### src/rtl/mem_dma.sv
// Byte-wise memory-to-memory DMA: copies len bytes from src to dst (read/write pairs),
// or fills dst with a constant when built with MEM_DMA_FILL_EN defined.
module mem_dma (
   input  logic       CLK,
   input  logic       RST_N,
   input  logic       start,
   input  logic [7:0] src_addr,
   input  logic [7:0] dst_addr,
   input  logic [7:0] len,
   input  logic       fill,
   input  logic [7:0] fill_val,
   output logic       busy,
   output logic       done,
   output logic [7:0] mem_addr,
   output logic [7:0] mem_wdata,
   output logic       mem_we,
   input  logic [7:0] mem_rdata
);

   typedef enum logic [1:0] {IDLE, RD, WR, FILL} state_t;

   state_t     state_q, state_d;
   logic [7:0] cnt_q, cnt_d;
   logic [7:0] src_q, src_d;
   logic [7:0] dst_q, dst_d;
   logic [7:0] len_q, len_d;
   logic [7:0] buf_q, buf_d;
   logic       done_q, done_d;
   logic       last;

`ifdef MEM_DMA_FILL_EN
   logic [7:0] fill_val_q, fill_val_d;
`else
   logic       unused_fill;
   assign unused_fill = ^{fill, fill_val};
`endif

   always_ff @(posedge CLK or negedge RST_N) begin
      if (!RST_N) begin
         state_q    <= IDLE;
         cnt_q      <= '0;
         src_q      <= '0;
         dst_q      <= '0;
         len_q      <= '0;
         buf_q      <= '0;
         done_q     <= 1'b0;
`ifdef MEM_DMA_FILL_EN
         fill_val_q <= '0;
`endif
      end else begin
         state_q    <= state_d;
         cnt_q      <= cnt_d;
         src_q      <= src_d;
         dst_q      <= dst_d;
         len_q      <= len_d;
         buf_q      <= buf_d;
         done_q     <= done_d;
`ifdef MEM_DMA_FILL_EN
         fill_val_q <= fill_val_d;
`endif
      end
   end

   // len_q is never 0 outside IDLE, so len_q-1 cannot underflow while it matters.
   assign last = (cnt_q == len_q - 8'd1);

   always_comb begin
      state_d    = state_q;
      cnt_d      = cnt_q;
      src_d      = src_q;
      dst_d      = dst_q;
      len_d      = len_q;
      buf_d      = buf_q;
      done_d     = 1'b0;
`ifdef MEM_DMA_FILL_EN
      fill_val_d = fill_val_q;
`endif
      case (state_q)
         IDLE: begin
            if (start) begin
               src_d      = src_addr;
               dst_d      = dst_addr;
               len_d      = len;
               cnt_d      = '0;
`ifdef MEM_DMA_FILL_EN
               fill_val_d = fill_val;
`endif
               if (len == 8'd0)
                  done_d = 1'b1;
`ifdef MEM_DMA_FILL_EN
               else if (fill)
                  state_d = FILL;
`endif
               else
                  state_d = RD;
            end
         end
         RD: begin
            buf_d   = mem_rdata;
            state_d = WR;
         end
         WR: begin
            if (last) begin
               state_d = IDLE;
               done_d  = 1'b1;
            end else begin
               cnt_d   = cnt_q + 8'd1;
               state_d = RD;
            end
         end
`ifdef MEM_DMA_FILL_EN
         FILL: begin
            if (last) begin
               state_d = IDLE;
               done_d  = 1'b1;
            end else begin
               cnt_d = cnt_q + 8'd1;
            end
         end
`endif
         default: state_d = IDLE;
      endcase
   end

   // Memory-side outputs decode only from registered state, so mem_we cannot glitch.
   always_comb begin
      busy      = 1'b0;
      mem_we    = 1'b0;
      mem_addr  = '0;
      mem_wdata = '0;
      case (state_q)
         RD: begin
            busy     = 1'b1;
            mem_addr = src_q + cnt_q;
         end
         WR: begin
            busy      = 1'b1;
            mem_addr  = dst_q + cnt_q;
            mem_wdata = buf_q;
            mem_we    = 1'b1;
         end
`ifdef MEM_DMA_FILL_EN
         FILL: begin
            busy      = 1'b1;
            mem_addr  = dst_q + cnt_q;
            mem_wdata = fill_val_q;
            mem_we    = 1'b1;
         end
`endif
         default: ;
      endcase
   end

   assign done = done_q;

endmodule

### config.mk
export PLATFORM = ihp-sg13g2
export DESIGN_NAME = mem_dma
export DESIGN_NICKNAME = d
export VERILOG_FILES = /design/src/rtl/mem_dma.sv
export SDC_FILE = /design/constraint.sdc
export NUM_CORES = 1
export LEC_CHECK = 0
export ABC_AREA = 1
export BUFFER_PORTS_ARGS = -buffer_cell sg13g2_buf_4
export CORE_MARGIN = 35
export CORE_UTILIZATION = 49
export CTS_CLUSTER_SIZE = 6
export DETAILED_ROUTE_END_ITERATION = 6
export GPL_TIMING_DRIVEN = 0
export PLACE_DENSITY = 0.89
export SYNTH_ARGS = -nofsm -noshare
export SYNTH_HDL_FRONTEND = slang
export SYNTH_SLANG_ARGS = --single-unit
### constraint.sdc
create_clock -name CLK -period 1.4 [get_ports CLK]
set_input_delay 0.07 -clock CLK [delete_from_list [all_inputs] [get_ports CLK]]
set_output_delay 0.07 -clock CLK [all_outputs]
set_load 0.005 [all_outputs]
### ihp-sg13g2_excerpts/config.mk
# Excerpt of ihp-sg13g2/config.mk
# The design's config.mk overrides what is set with ?=.
export DONT_USE_CELLS += \
sg13g2_lgcp_1 \
sg13g2_sighold \
sg13g2_slgcp_1 \
sg13g2_dfrbp_2
export IO_PLACER_V ?= Metal2
export IO_PLACER_H ?= Metal3
export MIN_ROUTING_LAYER    ?= Metal2
export MAX_ROUTING_LAYER    ?= Metal5
### ihp-sg13g2_excerpts/tech.lef
# Excerpt of ihp-sg13g2/lef/sg13g2_tech.lef
LAYER Metal2
  TYPE ROUTING ;
  DIRECTION VERTICAL ;
  PITCH 0.48 ;
  WIDTH 0.20 ;
END Metal2
LAYER Metal3
  TYPE ROUTING ;
  DIRECTION HORIZONTAL ;
  PITCH 0.42 ;
  WIDTH 0.20 ;
END Metal3
LAYER Metal4
  TYPE ROUTING ;
  DIRECTION VERTICAL ;
  PITCH 0.48 ;
  WIDTH 0.20 ;
END Metal4
LAYER Metal5
  TYPE ROUTING ;
  DIRECTION HORIZONTAL ;
  PITCH 0.42 ;
  WIDTH 0.20 ;
END Metal5
# Excerpt of ihp-sg13g2/lef/sg13g2_stdcell.lef
SITE CoreSite
  CLASS CORE ;
  SIZE 0.48 BY 3.78 ;
END CoreSite
### ihp-sg13g2_excerpts/setRC.tcl
# Excerpt of ihp-sg13g2/setRC.tcl
# Resistance in kohm and capacitance in pF, per um of wire. Final timing uses extracted values instead.
set_layer_rc -layer Metal2 -resistance 2.53519E-03 -capacitance 1.69121E-04
set_layer_rc -layer Metal3 -resistance 1.54329E-03 -capacitance 1.82832E-04
set_layer_rc -layer Metal4 -resistance 6.31424E-04 -capacitance 1.66454E-04
set_layer_rc -layer Metal5 -resistance 6.84051E-04 -capacitance 8.57431E-05
set_wire_rc -signal -resistance 2.07259E-03 -capacitance 1.73072E-04
set_wire_rc -clock -resistance 2.48603E-03 -capacitance 1.44812E-04
### ihp-sg13g2_excerpts/cells.lib
/* Parts of the Liberty data used for synthesis and timing (excerpt, values as in the source).
   Cells: for some kinds of gate, the type with the most total area after synthesis of run 1. Some
   cells of the worst setup path after synthesis of run 1 are included. Delay tables are given for
   some arcs of that path, cut to the rows and columns near its slews and loads. Of an arc's
   conditions, only those that set its delay on the path are kept. Everything else is left out. */
/* ihp-sg13g2/lib/sg13g2_stdcell_typ_1p20V_25C.lib */
library (sg13g2_stdcell_typ_1p20V_25C) {
  delay_model : table_lookup;
  capacitive_load_unit (1,pf);
  leakage_power_unit : "1pW";
  time_unit : "1ns";
  voltage_unit : "1V";
  nom_temperature : 25;
  nom_voltage : 1.2;
  operating_conditions (sg13g2_stdcell_typ_1p20V_25C) {
    process : 1;
    temperature : 25;
    voltage : 1.2;
  }
  lu_table_template (TIMING_DELAY_7x7ds1) {
    variable_1 : input_net_transition;
    variable_2 : total_output_net_capacitance;
  }
  cell (sg13g2_a21o_1) {
    area : 12.7008;
    pin (X) {
      direction : "output";
      function : "((A1*A2)+B1)";
      timing () {
        related_pin : "A1";
        timing_sense : positive_unate;
        timing_type : combinational;
        when : "!B1";
        cell_rise (TIMING_DELAY_7x7ds1) {
          index_1 ("0.0186, 0.0966");
          index_2 ("0.001, 0.0234");
          values ( \
            "0.0807687, 0.15146", \
            "0.116643, 0.187459" \
          );
        }
      }
    }
    pin (A1) {
      direction : "input";
      capacitance : 0.00271758;
    }
    pin (A2) {
      direction : "input";
      capacitance : 0.00280734;
    }
    pin (B1) {
      direction : "input";
      capacitance : 0.00263163;
    }
  }
  cell (sg13g2_dfrbpq_1) {
    area : 48.9888;
    cell_leakage_power : 510.516;
    pin (Q) {
      direction : "output";
      function : "IQ";
      timing () {
        related_pin : "CLK";
        timing_sense : non_unate;
        timing_type : rising_edge;
        cell_fall (TIMING_DELAY_7x7ds1) {
          index_1 ("0.0186, 0.0966");
          index_2 ("0.001, 0.0234");
          values ( \
            "0.154285, 0.209118", \
            "0.191894, 0.246853" \
          );
        }
      }
    }
    pin (CLK) {
      direction : "input";
      capacitance : 0.00276968;
    }
    pin (D) {
      direction : "input";
      capacitance : 0.00141962;
    }
    pin (RESET_B) {
      direction : "input";
      capacitance : 0.00508666;
    }
    ff (IQ,IQN) {
      clear : "RESET_B'";
      clocked_on : "CLK";
      next_state : "D";
    }
  }
  cell (sg13g2_mux2_1) {
    area : 18.144;
    cell_leakage_power : 246.339;
    pin (X) {
      direction : "output";
      function : "(!S*A0)+(S*A1)";
    }
    pin (A0) {
      direction : "input";
      capacitance : 0.00278055;
    }
    pin (A1) {
      direction : "input";
      capacitance : 0.00288461;
    }
    pin (S) {
      direction : "input";
      capacitance : 0.00505031;
    }
  }
  cell (sg13g2_nand2_1) {
    area : 7.2576;
    cell_leakage_power : 81.2456;
    pin (Y) {
      direction : "output";
      function : "!(A*B)";
    }
    pin (A) {
      direction : "input";
      capacitance : 0.00288593;
    }
    pin (B) {
      direction : "input";
      capacitance : 0.00297812;
    }
  }
  cell (sg13g2_nand2b_2) {
    area : 14.5152;
    pin (Y) {
      direction : "output";
      function : "!(!A_N*B)";
      timing () {
        related_pin : "B";
        timing_sense : negative_unate;
        timing_type : combinational;
        cell_fall (TIMING_DELAY_7x7ds1) {
          index_1 ("0.0186, 0.0966, 0.174");
          index_2 ("0.001, 0.0468");
          values ( \
            "0.0274965, 0.129096", \
            "0.0485484, 0.170376", \
            "0.0602434, 0.206255" \
          );
        }
      }
    }
    pin (A_N) {
      direction : "input";
      capacitance : 0.00219968;
    }
    pin (B) {
      direction : "input";
      capacitance : 0.00561566;
    }
  }
  cell (sg13g2_nor2_2) {
    area : 10.8864;
    pin (Y) {
      direction : "output";
      function : "!(A+B)";
      timing () {
        related_pin : "B";
        timing_sense : negative_unate;
        timing_type : combinational;
        cell_rise (TIMING_DELAY_7x7ds1) {
          index_1 ("0.0186, 0.0966");
          index_2 ("0.001, 0.0234, 0.039");
          values ( \
            "0.0310609, 0.0993172, 0.144975", \
            "0.0515849, 0.133242, 0.179925" \
          );
        }
      }
    }
    pin (A) {
      direction : "input";
      capacitance : 0.00580332;
    }
    pin (B) {
      direction : "input";
      capacitance : 0.00560432;
    }
  }
  cell (sg13g2_nor3_1) {
    area : 9.072;
    pin (Y) {
      direction : "output";
      function : "!(A+B+C)";
      timing () {
        related_pin : "C";
        timing_sense : negative_unate;
        timing_type : combinational;
        cell_rise (TIMING_DELAY_7x7ds1) {
          index_1 ("0.0186, 0.0966");
          index_2 ("0.001, 0.0234");
          values ( \
            "0.05497, 0.255903", \
            "0.079928, 0.28532" \
          );
        }
      }
    }
    pin (A) {
      direction : "input";
      capacitance : 0.00301098;
    }
    pin (B) {
      direction : "input";
      capacitance : 0.00302226;
    }
    pin (C) {
      direction : "input";
      capacitance : 0.00289876;
    }
  }
  cell (sg13g2_xnor2_1) {
    area : 14.5152;
    cell_leakage_power : 194.767;
    pin (Y) {
      direction : "output";
      function : "!(A^B)";
      timing () {
        related_pin : "B";
        timing_sense : non_unate;
        timing_type : combinational;
        cell_rise (TIMING_DELAY_7x7ds1) {
          index_1 ("0.0186, 0.0966");
          index_2 ("0.001, 0.0234, 0.039");
          values ( \
            "0.04714, 0.18021, 0.270233", \
            "0.0754391, 0.216223, 0.306536" \
          );
        }
      }
    }
    pin (A) {
      direction : "input";
      capacitance : 0.00562179;
    }
    pin (B) {
      direction : "input";
      capacitance : 0.00508831;
    }
  }
}
; Cells and area after synthesis of run 1, for the excerpt's cell types
[synth_cell_usage]
columns = cell, n, area_um2
row1 = dfrbpq_1, 43, 2106.5
row2 = mux2_1, 28, 508.0
row3 = xnor2_1, 17, 246.8
row4 = nand2_1, 27, 196.0
row5 = nor3_1, 4, 36.3
row6 = nand2b_2, 2, 29.0
row7 = a21o_1, 1, 12.7
row8 = nor2_2, 1, 10.9
row9 = other types (18), 125, 1081.3
row10 = all cells, 248, 4227.5

; Slew, load and delay along the worst setup path after synthesis of run 1
; Ideal clock, no wire load.
[synth_launch]
path_kind = register to register
launch_clk_at_ns = 0.0000
[synth_arcs]
columns = cell, pins, edges, input_transition_ns, fanout, load_cap_pF, cell_delay_ns, out_arrival_ns
row1 = dfrbpq_1, CLK to Q, rise to fall, 0.0000, 4, 0.0170, 0.1845, 0.1845
row2 = nor3_2, A to Y, fall to rise, 0.0604, 2, 0.0108, 0.1274, 0.3120
row3 = nand2b_2, B to Y, rise to fall, 0.1074, 2, 0.0105, 0.0762, 0.3882
row4 = nor2_2, B to Y, fall to rise, 0.0585, 2, 0.0108, 0.0745, 0.4626
row5 = nand2b_2, B to Y, rise to fall, 0.0683, 2, 0.0079, 0.0582, 0.5208
row6 = xnor2_1, B to Y, fall to rise, 0.0450, 2, 0.0059, 0.0865, 0.6074
row7 = nor2_1, B to Y, rise to fall, 0.0824, 1, 0.0028, 0.0452, 0.6526
row8 = nor3_1, C to Y, fall to rise, 0.0300, 1, 0.0029, 0.0757, 0.7283
row9 = nand4_1, A to Y, rise to fall, 0.0797, 5, 0.0174, 0.2126, 0.9409
row10 = nand2_2, A to Y, fall to rise, 0.2240, 3, 0.0120, 0.0821, 1.0230
row11 = nand2_2, A to Y, rise to fall, 0.0691, 9, 0.0294, 0.1121, 1.1351
row12 = nand2_2, A to Y, fall to rise, 0.1027, 1, 0.0027, 0.0431, 1.1782
row13 = a21o_1, A1 to X, rise to rise, 0.0328, 1, 0.0014, 0.0886, 1.2668
[synth_path_end]
arrival_ns = 1.2668
required_time_ns = 1.2833
setup_slack_ns = 0.0165

==> summary.md, run 1 <==
| Metric | Value |
|---|---|
| Synthesized area per cell | `17.0 um^2` |
| Die Ht | `163 um` |
| Worst setup margin | `-464 ps` |
| Drc violations | `0` |
| Leakage power | `roughly 180 nW` |
| Via count of the first global-routing pass | `2206` |
| Pre-Repair DR Iteration Count | `4` |
| CTS tree | `built` |
| Detailed placer's ending HPWL | `7410 um` |
| Yosys top cell by area | `sg13g2_dfrbpq_1` |
| Overall via count from detail_route | `around 2200` |
| Number of clock buffers inserted by TritonCTS | `9` |
| Final Skew | `~9.4 ps` |
| ANT nets after route | `0` |
| Placeable core region | `8050 um^2` |
| Fillcell total | `339` |
| Power per unit of standard cell area | `382 nW/um^2` |
| Area of the die | `around 27000 um^2` |
| Starting density of the core | `0.525` |
| Layout cell share with drive strength beyond 1 | `0.313` |
| Final worst path period share | `1.33` |
| Area growth, synth to finish | `40.9%` |
| Global-route wire length before repair | `15300 um` |
| Maximum number of pins on one net before global-route repair | `9` |
| Largest buffer count on any clock path | `2` |
| Horiz. Die Dim | `between 150 and 200 um` |
| Worst min-delay path category | `input pin to flop` |
| Port buffer count | `53` |
| Instance area after placement | `between 5000 and 6000 um^2` |
| Critical path class | `flop to output port` |
| Antenna violations before repair | `0` |
| Status | `finished with violations` |
| Per-cell via count in the routed design | `5.66` |
| Clock edge transition at the registers on the reported setup and hold paths | `50 ps` |
| Share of the synthesized area in the top cell type | `0.498` |
| Clock latency on the worst-skew pair | `around 240 ps` |
| Taps Inserted | `0` |
| CTS H-tree lvls | `3` |
| Data required, critical path | `1330 ps` |
| Most frequent cells in the layout | `sg13g2_buf_1, sg13g2_buf_4, sg13g2_dfrbpq_1, sg13g2_mux2_1, sg13g2_inv_1` |
| Routed wire length per instance | `between 20 and 30 um` |
| Worst slew slack as a fraction of its limit | `0.906` |
| Unrepaired setup endpoints after global routing | `true` |
| Final count of hold timing violations | `0` |
| Gr ovfl total | `0` |
| Gate Count Post-Synth | `about 250` |
| Register area share after synthesis | `0.498` |
| Violated checks | `negative setup slack` |
| Inserted Diodes | `0` |
| Cell area after synthesis | `between 4000 and 5000 um^2` |
| Top-Level Pins | `63` |
| Minimum hold slack | `23.0 ps` |
| Sink Count | `43` |
| Maximum VDD drop | `0.00246 V` |
| Total Neg Setup Slack | `-2790 ps` |
| Final-report max-slew violation count | `0` |
| Largest fanout on the critical path | `5` |
| Finished Cell Area | `5950 um^2` |
| Iter 0 DRT Violations | `~140` |
| Count of maximum capacitance violations | `0` |
| Total GRT Usage | `0.0524` |
| Row cnt | `23` |
| Tightest Pin Transition | `237 ps` |
| Top area cells in the synthesized netlist | `sg13g2_dfrbpq_1, sg13g2_mux2_1, sg13g2_xnor2_1` |
| Clk Tree Root Cell | `sg13g2_buf_4` |
| Detailed Route WL | `10200 um` |
| Most common cell after layout, fill and taps aside | `sg13g2_buf_1` |
| Pins over their fanout limit | `0` |
| Critical path capture point type | `output port` |
| Final-report setup violation count | `16` |
| Highest attainable clock frequency | `0.537 GHz` |
| Weighted congestion reported at the end of routability-driven placement | `0.516` |
| Total number of nets in the final design | `427` |
| Period minus WS final | `1860 ps` |
| Data arrival time of the critical path | `1790 ps` |
| Sort of element at the start of the critical path | `flop` |
| #FFs+latches synth | `43` |
| Total nets after synthesis | `292` |
| Warnings, synthesis | `1` |
| Unique cell type count in the Yosys netlist | `26` |
synthesized netlist by cell type:
library cell / number
sg13g2_nor3_1: 4
sg13g2_nand2b_2: 2
sg13g2_dfrbpq_1: 43
sg13g2_o21ai_1: 16
sg13g2_nor2_1: 19
sg13g2_and2_1: 1
sg13g2_a21o_1: 1
sg13g2_a21oi_1: 14
sg13g2_nand2_1: 27
sg13g2_nor2_2: 1
sg13g2_and3_1: 2
sg13g2_nand2_2: 8
sg13g2_nor3_2: 1
sg13g2_nand4_1: 6
sg13g2_mux2_1: 28
sg13g2_buf_8: 2
sg13g2_nor2b_1: 13
sg13g2_xor2_1: 1
sg13g2_or2_1: 1
sg13g2_nand2b_1: 1
sg13g2_buf_1: 6
sg13g2_inv_1: 24
sg13g2_xnor2_1: 17
sg13g2_inv_4: 1
sg13g2_nand3_1: 7
sg13g2_a22oi_1: 2
worst paths after layout:
kind                       startpoint          end  slack [ps]  depth (start not counted)
hold / removal                 len[0]     len_q[0]          20                          3
setup / recovery           state_q[0]  mem_addr[7]        -460                         20
min in group asynchronous       RST_N     src_q[5]         180                          2
hold reg to reg              buf_q[5]     buf_q[5]         320                          1
max in group asynchronous       RST_N     buf_q[6]         490                          5
setup reg to reg             cnt_q[0]     cnt_q[7]        -100                         10
kinds of logic (layout without fill, tap and decap cells):
logic type	after synthesis	after routing	synth area share
xor gates and xnor gates	18	18	0.0618
AOI/OAI and AO/OA	33	33	0.0725
and+or+nand+nor	93	93	0.192
buffers and inverters	33	171	0.0549
DFF	43	43	0.498
muxes	28	28	0.120
layer usage:
metal	global-route usage	share of wire	wire length, um
Metal5	0	0.0024	24
Metal4	0.000335	0.043	434
Metal3	0.0788	0.41	4170
Metal2	0.136	0.55	5560
critical path: stages (launching register included):
cell and delay [ps]:
sg13g2_dfrbpq_2 200, sg13g2_inv_4 30, sg13g2_nand2_2 60, sg13g2_buf_8 80
sg13g2_buf_16 70, sg13g2_o21ai_1 160, sg13g2_buf_1 120, sg13g2_buf_1 70
sg13g2_nand2_1 60, sg13g2_nand2_2 50, sg13g2_nand2_2 50, sg13g2_nand2_2 50
sg13g2_nand2_2 60, sg13g2_nand2_2 50, sg13g2_nand2_2 60, sg13g2_nand2_2 50
sg13g2_nand2_2 70, sg13g2_nand2_2 50, sg13g2_nand2_2 50, sg13g2_a21oi_2 90
sg13g2_buf_8 90
state kept, by name, summed over array words and instances (netlist names):
signal and count:
src_q 8, state_q 2, dst_q 8, buf_q 8
cnt_q 8, len_q 8, done 1
power by group:
part / internal (mW) / switching (mW) / total (mW)
clock network: 0.247 / 0.281 / 0.528
logic: 0.0720 / 0.0363 / 0.108
registers: 1.63 / 0.00344 / 1.64
total: 1.95 / 0.321 / 2.27
cell type report:
| type | instances | area, um^2 | share of cell area |
|---|---|---|---|
| multi-input cells | 172 | 1990 | 0.334 |
| repair buffers | 124 | 1440 | 0.242 |
| clock inverters | 5 | 27.2 | 0.00457 |
| clock buffers | 9 | 131 | 0.0219 |
| plain buffers | 8 | 107 | 0.0180 |
| flip-flops and latches | 43 | 2120 | 0.355 |
| inverters | 25 | 149 | 0.0250 |
per-stage QoR:
stage                     total power [mW]   util  std cells  setup slack [ps]
after detailed placement              1.76  0.635        317              -454
after floorplan                       1.67      -        248              16.5
after global routing                  2.34  0.739        386              -625
after CTS                             2.28  0.721        383              -433
after global placement                1.75  0.620        301              -162
final                                 2.27  0.739        386              -464
what timing repair did:
| action | 4_1_cts | 5_1_grt |
|---|---|---|
| hold endpoints to repair | 1 | 2 |
| setup endpoints to repair | 29 | 20 |
| hold buffers | 1 | 2 |
| cloned | 0 | 0 |
| setup buffers | 57 | 11 |
| gates resized for setup | 33 | 23 |
| pin swaps | 10 | 9 |
No activity file was read; power rests on OpenSTA's default activity.
==> run 2: changes to the inputs <==
--- a/config.mk
+++ b/config.mk
@@ -8,11 +8,11 @@
 export ABC_AREA = 1
 export BUFFER_PORTS_ARGS = -buffer_cell sg13g2_buf_4
 export CORE_MARGIN = 35
-export CORE_UTILIZATION = 49
+export CORE_UTILIZATION = 50
 export CTS_CLUSTER_SIZE = 6
 export DETAILED_ROUTE_END_ITERATION = 6
 export GPL_TIMING_DRIVEN = 0
-export PLACE_DENSITY = 0.89
+export PLACE_DENSITY = 0.87
 export SYNTH_ARGS = -nofsm -noshare
 export SYNTH_HDL_FRONTEND = slang
 export SYNTH_SLANG_ARGS = --single-unit
==> constraint.sdc (replaced) <==
create_clock -name CLK -period 1.8 [get_ports CLK]
set_input_delay 0.09 -clock CLK [delete_from_list [all_inputs] [get_ports CLK]]
set_output_delay 0.09 -clock CLK [all_outputs]
set_load 0.005 [all_outputs]
==> summary.md, run 2 (synthesis gave the netlist of run 1 again) <==
| Metric | Value |
|---|---|
| Unrepaired setup endpoints after global routing | `true` |
| Count of maximum capacitance violations | `0` |
| Data required, critical path | `1710 ps` |
| Sequence of cells on the critical path | `inv_4 -> nand2_2 -> buf_8 -> nand2_2 -> nand2_2 -> nor2_2 -> o21ai_1 -> nand2_2 -> buf_1 -> buf_1 -> buf_1 -> buf_1 -> buf_1 -> buf_1 -> buf_1 -> buf_1 -> and3_1 -> buf_8` |
| FF+latch area | `~2100 um^2` |
| Multi-input gate area | `a little under 2000 um^2` |
| Maximum number of pins on one net before global-route repair | `9` |
| Top-Level Pins | `63` |
| Row cnt | `23` |
| Total number of nets in the final design | `around 420` |
| Iter 0 DRT Violations | `128` |
| Reg-to-reg critical path endpoint | `cnt_q[7]` |
| Final-report max-slew violation count | `0` |
| Final Skew | `7.57 ps` |
| Beginning of the worst register-to-register path | `len_q[1]` |
| ANT nets after route | `0` |
| R2R depth | `14` |
| Sort of element at the start of the critical path | `flop` |
| Maximum VDD drop | `~0.0023 V` |
| CTS tree | `built` |
| Final count of hold timing violations | `0` |
| Via count of the first global-routing pass | `2006` |
| Pins over their fanout limit | `0` |
| Horiz. Die Dim | `~160 um` |
| Total Neg Setup Slack | `-66.5 ps` |
| Weighted congestion reported at the end of routability-driven placement | `0.509` |
| Clk Tree Root Cell | `sg13g2_buf_4` |
| Critical path capture point type | `output port` |
| Fraction of the core area covered by cells at the end of the flow | `0.717` |
| CTS H-tree lvls | `3` |
| Routed wire length per instance | `26.4 um` |
| Worst Setup Slack post-DPL | `-9.17 ps` |
| Highest attainable clock frequency | `0.538 GHz` |
| Most used cell along the critical path | `sg13g2_buf_1` |
| Minimum hold slack | `23.4 ps` |
| Leakage power | `188 nW` |
| Inserted Diodes | `0` |
| Largest fanout on the critical path | `6` |
| Placed cells | `between 300 and 400` |
| Drc violations | `0` |
| Final-report setup violation count | `2` |
| Violated checks | `negative setup slack` |
| Area of the die | `roughly 26000 um^2` |
| Global-route wire length before repair | `around 13000 um` |
| Hold-critical path depth | `3` |
| Placeable core region | `around 8000 um^2` |
| Clock edge transition at the registers on the reported setup and hold paths | `50 ps` |
| Area growth, synth to finish | `35.2%` |
| Number of clock buffers inserted by TritonCTS | `9` |
| Port buffer count | `between 50 and 60` |
| Antenna violations before repair | `0` |
| Detailed Route WL | `between 9000 and 10000 um` |
| Cell with the largest stage delay on the worst path | `sg13g2_dfrbpq_2` |
| Taps Inserted | `0` |
| Pre-Repair DR Iteration Count | `4` |
| Sink Count | `43` |
| Finished Cell Area | `about 5700 um^2` |
| Largest buffer count on any clock path | `2` |
| Tightest Pin Transition | `262 ps` |
| Per-cell via count in the routed design | `5.71` |
| Die Ht | `162 um` |
| Final worst path period share | `1.03` |
| Most frequent cells in the layout | `sg13g2_buf_4, sg13g2_buf_1, sg13g2_dfrbpq_1, sg13g2_inv_1, sg13g2_mux2_1` |
| Number of hold-repair buffers added at the cts stage | `0` |
| Critical path class | `flop to output port` |
| Total GRT Usage | `0.0465` |
| Data arrival time of the critical path | `roughly 1800 ps` |
| Fillcell total | `361` |
| Detailed placer's ending HPWL | `7320 um` |
| FF-to-FF setup slack | `230 ps` |
| Gr ovfl total | `0` |
| Hold Crit Start | `dst_addr[2]` |
| Worst min-delay path category | `input pin to flop` |
| Starting density of the core | `0.530` |
| Most common cell after layout, fill and taps aside | `sg13g2_buf_4` |
| Overall via count from detail_route | `2142` |
| Power per unit of standard cell area | `between 300 and 400 nW/um^2` |
| Capture endpoint of the worst hold path | `dst_q[2]` |
| Period minus WS final | `1860 ps` |
| Longest individual stage delay on the worst path | `200 ps` |
| Fin cells | `about 380` |
| Instance area after placement | `5110 um^2` |
| Worst slew slack as a fraction of its limit | `0.896` |
| Layout cell share with drive strength beyond 1 | `0.269` |
| Status | `finished with violations` |
| Clock latency on the worst-skew pair | `230 ps` |
| Overall power consumption | `1.77 mW` |
| Worst setup margin | `-58.2 ps` |
[run 2: worst max path at each step]
stage | start | to | slack (ps) | cells past startpoint
2_1_floorplan | len_q[1] | cnt_q[7] | 420 | 12
3_3_place_gp | state_q[1] | mem_addr[7] | 210 | 17
3_5_place_dp | state_q[1] | mem_addr[7] | -9 | 18
4_1_cts | state_q[0] | mem_addr[7] | -20 | 19
5_1_grt | state_q[0] | mem_addr[2] | -140 | 18
6_report | state_q[0] | mem_addr[2] | -60 | 18
[run 2: worst max-delay path, delay by kind of cell (launching register included)]
kind	cells	cell delay [ps]
buffers and inverters	11	790
AND/OR/NAND/NOR	6	440
flip-flops	1	200
AO/OA/AOI/OAI	1	100
[run 2: per-layer routing]
layer   vias to the layer above  global-route usage  share of wire  routed length [um]
Metal5                        -                   0              0                   0
Metal4                        0                   0          0.030                 296
Metal3                       60              0.0732           0.42                4140
Metal2                      981               0.118           0.55                5450
Metal1                     1101                   -              -                   -
[run 2: power by group]
part | internal [mW] | switching (mW)
clock | 0.192 | 0.221
sequential | 1.27 | 0.00274
combinational | 0.0525 | 0.0276
total | 1.51 | 0.252
[run 2: cell type report]
| cell class | instances | share of cell area |
|---|---|---|
| plain buffers | 8 | 0.0159 |
| clock buffers | 9 | 0.0228 |
| clock inverters | 5 | 0.00476 |
| inverters | 25 | 0.0248 |
| multi-input cells | 172 | 0.341 |
| flip-flops and latches | 43 | 0.369 |
| repair buffers | 113 | 0.222 |
[run 2: repair_timing]
| action | CTS | global route |
|---|---|---|
| pin swaps | 5 | 12 |
| gates resized for setup | 15 | 16 |
| setup buffers | 17 | 29 |
| gates cloned | 0 | 0 |
| endpoints found under the setup margin | 7 | 8 |
==> run 3: changes to the inputs <==
--- a/config.mk
+++ b/config.mk
@@ -16,3 +16,4 @@
 export SYNTH_ARGS = -nofsm -noshare
 export SYNTH_HDL_FRONTEND = slang
 export SYNTH_SLANG_ARGS = --single-unit
+export TNS_END_PERCENT = 20
==> summary.md, run 3 (synthesis gave the netlist of run 1 again) <==
| Metric | Value |
|---|---|
| Detailed placer's ending HPWL | `7320 um` |
| Beginning of the worst register-to-register path | `len_q[1]` |
| CTS tree | `built` |
| Final-report max-slew violation count | `0` |
| Pins over their fanout limit | `0` |
| Iter 0 DRT Violations | `123` |
| Antenna violations before repair | `0` |
| Finished Cell Area | `between 5000 and 6000 um^2` |
| Sequential group share of total power | `0.721` |
| Placeable core region | `7970 um^2` |
| Layout cell share with drive strength beyond 1 | `0.261` |
| Critical path capture point type | `output port` |
| Maximum VDD drop | `between 0.002 and 0.0025 V` |
| Net switching power | `251 uW` |
| Period minus WS final | `1870 ps` |
| Switching share of power | `0.142` |
| Fraction of the core area covered by cells at the end of the flow | `0.710` |
| Worst slew slack as a fraction of its limit | `0.886` |
| Inserted Diodes | `0` |
| Worst Setup SP | `state_q[0]` |
| Row cnt | `23` |
| Detailed Route WL | `9760 um` |
| Clock edge transition at the registers on the reported setup and hold paths | `40 ps` |
| Power per unit of standard cell area | `a little over 300 nW/um^2` |
| Internal power summed over all cells | `1.51 mW` |
| Hold Crit Start | `dst_addr[2]` |
| Worst min-delay path category | `input pin to flop` |
| Fin cells | `~370` |
| Sort of element at the start of the critical path | `flop` |
| Unrepaired setup endpoints after global routing | `true` |
| Taps Inserted | `0` |
| Area of the die | `26200 um^2` |
| Portion of total power attributed to combinational logic | `0.045` |
| Total number of nets in the final design | `approximately 410` |
| Starting density of the core | `0.530` |
| CTS H-tree lvls | `3` |
| Via count of the first global-routing pass | `2006` |
| Data required, critical path | `around 1700 ps` |
| Most frequent cells in the layout | `sg13g2_buf_4, sg13g2_buf_1, sg13g2_dfrbpq_1, sg13g2_inv_1, sg13g2_mux2_1` |
| Final count of hold timing violations | `0` |
| Per-cell via count in the routed design | `roughly 5.8` |
| Routed wire length per instance | `26.3 um` |
| Final worst path period share | `1.04` |
| ANT nets after route | `0` |
| Leakage power | `about 190 nW` |
| Instance area after placement | `5110 um^2` |
| Global-route wire length before repair | `13400 um` |
| Highest attainable clock frequency | `approximately 0.53 GHz` |
| Largest fanout on the critical path | `7` |
| Die Ht | `162 um` |
| Sink Count | `43` |
| Tightest Pin Transition | `285 ps` |
| Overall via count from detail_route | `roughly 2200` |
| Most common cell after layout, fill and taps aside | `sg13g2_buf_4` |
| Number of clock buffers inserted by TritonCTS | `9` |
| Gr ovfl total | `0` |
| Clock latency on the worst-skew pair | `~230 ps` |
| Share of power burned in the clock network | `0.234` |
| Total GRT Usage | `0.0465` |
| Critical path class | `flop to output port` |
| Drc violations | `0` |
| Port buffer count | `53` |
| Final Skew | `7.27 ps` |
| Status | `finished with violations` |
| Pre-Repair DR Iteration Count | `4` |
| Clk Tree Root Cell | `sg13g2_buf_4` |
| Count of maximum capacitance violations | `0` |
| Horiz. Die Dim | `about 160 um` |
| Maximum number of pins on one net before global-route repair | `9` |
| Largest buffer count on any clock path | `2` |
| Area growth, synth to finish | `33.9%` |
| Data arrival time of the critical path | `1780 ps` |
| Violated checks | `negative setup slack` |
| Top-Level Pins | `63` |
| Weighted congestion reported at the end of routability-driven placement | `0.509` |
| Final-report setup violation count | `2` |
| Placed cells | `about 320` |
| Worst setup margin | `-69.7 ps` |
-- run 3: cell types whose count changed in the layout (fill, tap and decap cells not counted) --
cell	delta
sg13g2_buf_1	-3
sg13g2_nor2b_2	-1
sg13g2_buf_8	-1
sg13g2_nor2b_1	+1
sg13g2_nor2_1	+1
sg13g2_nand2_2	-1
sg13g2_nand2_1	+1
sg13g2_nor2_2	-1
-- run 3: power by group through the flow --
stage               clock (mW)  sequential [mW]  combinational [mW]
detailed placement           0             1.29              0.0811
global placement             0             1.29              0.0755
CTS                      0.419             1.27              0.0813
floorplan                    0             1.29              0.0123
finish                   0.413             1.27              0.0800
global route             0.455             1.27              0.0858
-- run 3: area by class of cell --
type | instances | area, um^2
inverters | 25 | 142
fillers | 361 | 2310
clock buffers | 9 | 131
plain buffers | 8 | 90.7
multi-input cells | 172 | 1940
clock inverters | 5 | 27.2
repair buffers | 109 | 1220
flip-flops and latches | 43 | 2110
-- run 3: critical path: stages, from the launching register on --
cell and delay [ps]:
sg13g2_dfrbpq_2 200, sg13g2_inv_4 30, sg13g2_nand2_2 60, sg13g2_buf_8 90, sg13g2_nand2_1 50, sg13g2_nand2_2 80, sg13g2_nor2_2 80, sg13g2_o21ai_1 90
sg13g2_nand2_2 50, sg13g2_buf_1 70, sg13g2_buf_1 70, sg13g2_buf_1 90, sg13g2_buf_1 90, sg13g2_buf_1 70, sg13g2_buf_1 60, sg13g2_buf_1 70
sg13g2_buf_1 70, sg13g2_and3_1 130, sg13g2_buf_8 80
-- run 3: per-layer routing --
layer	global-route usage	wire, um
Metal5	0	0
Metal4	0	462
Metal3	0.0732	4090
Metal2	0.118	5200
-- run 3: path summary, 6_finish.rpt --
| check | depth (start not counted) | to | slack [ps] |
|---|---|---|---|
| min in group asynchronous | 2 | cnt_q[2] | 180 |
| max in group asynchronous | 3 | cnt_q[7] | 1250 |
| setup / recovery | 18 | mem_addr[2] | -70 |
| hold / removal | 3 | dst_q[2] | 20 |
| setup reg to reg | 13 | cnt_q[7] | 130 |
| hold reg to reg | 1 | buf_q[0] | 320 |
-- run 3: stage by stage --
stage | total power [mW] | setup TNS [ps] | setup slack, ps | hold slack (ps)
2_1_floorplan | 1.30 | 0 | 416 | 187
3_3_place_gp | 1.36 | 0 | 215 | 262
3_5_place_dp | 1.37 | -9.17 | -9.17 | 259
4_1_cts | 1.77 | -18.8 | -18.8 | 11.6
5_1_grt | 1.81 | -556 | -160 | 6.75
6_report | 1.77 | -93.6 | -69.7 | 22.7
-- run 3: what timing repair did --
| item | CTS | global route |
|---|---|---|
| pin swaps | 5 | 9 |
| endpoints found under the hold margin | 0 | 0 |
| endpoints found under the setup margin | 7 | 8 |
| gates cloned | 0 | 0 |
| setup buffers | 17 | 25 |
| hold buffers | 0 | 0 |
| resized for setup | 15 | 12 |
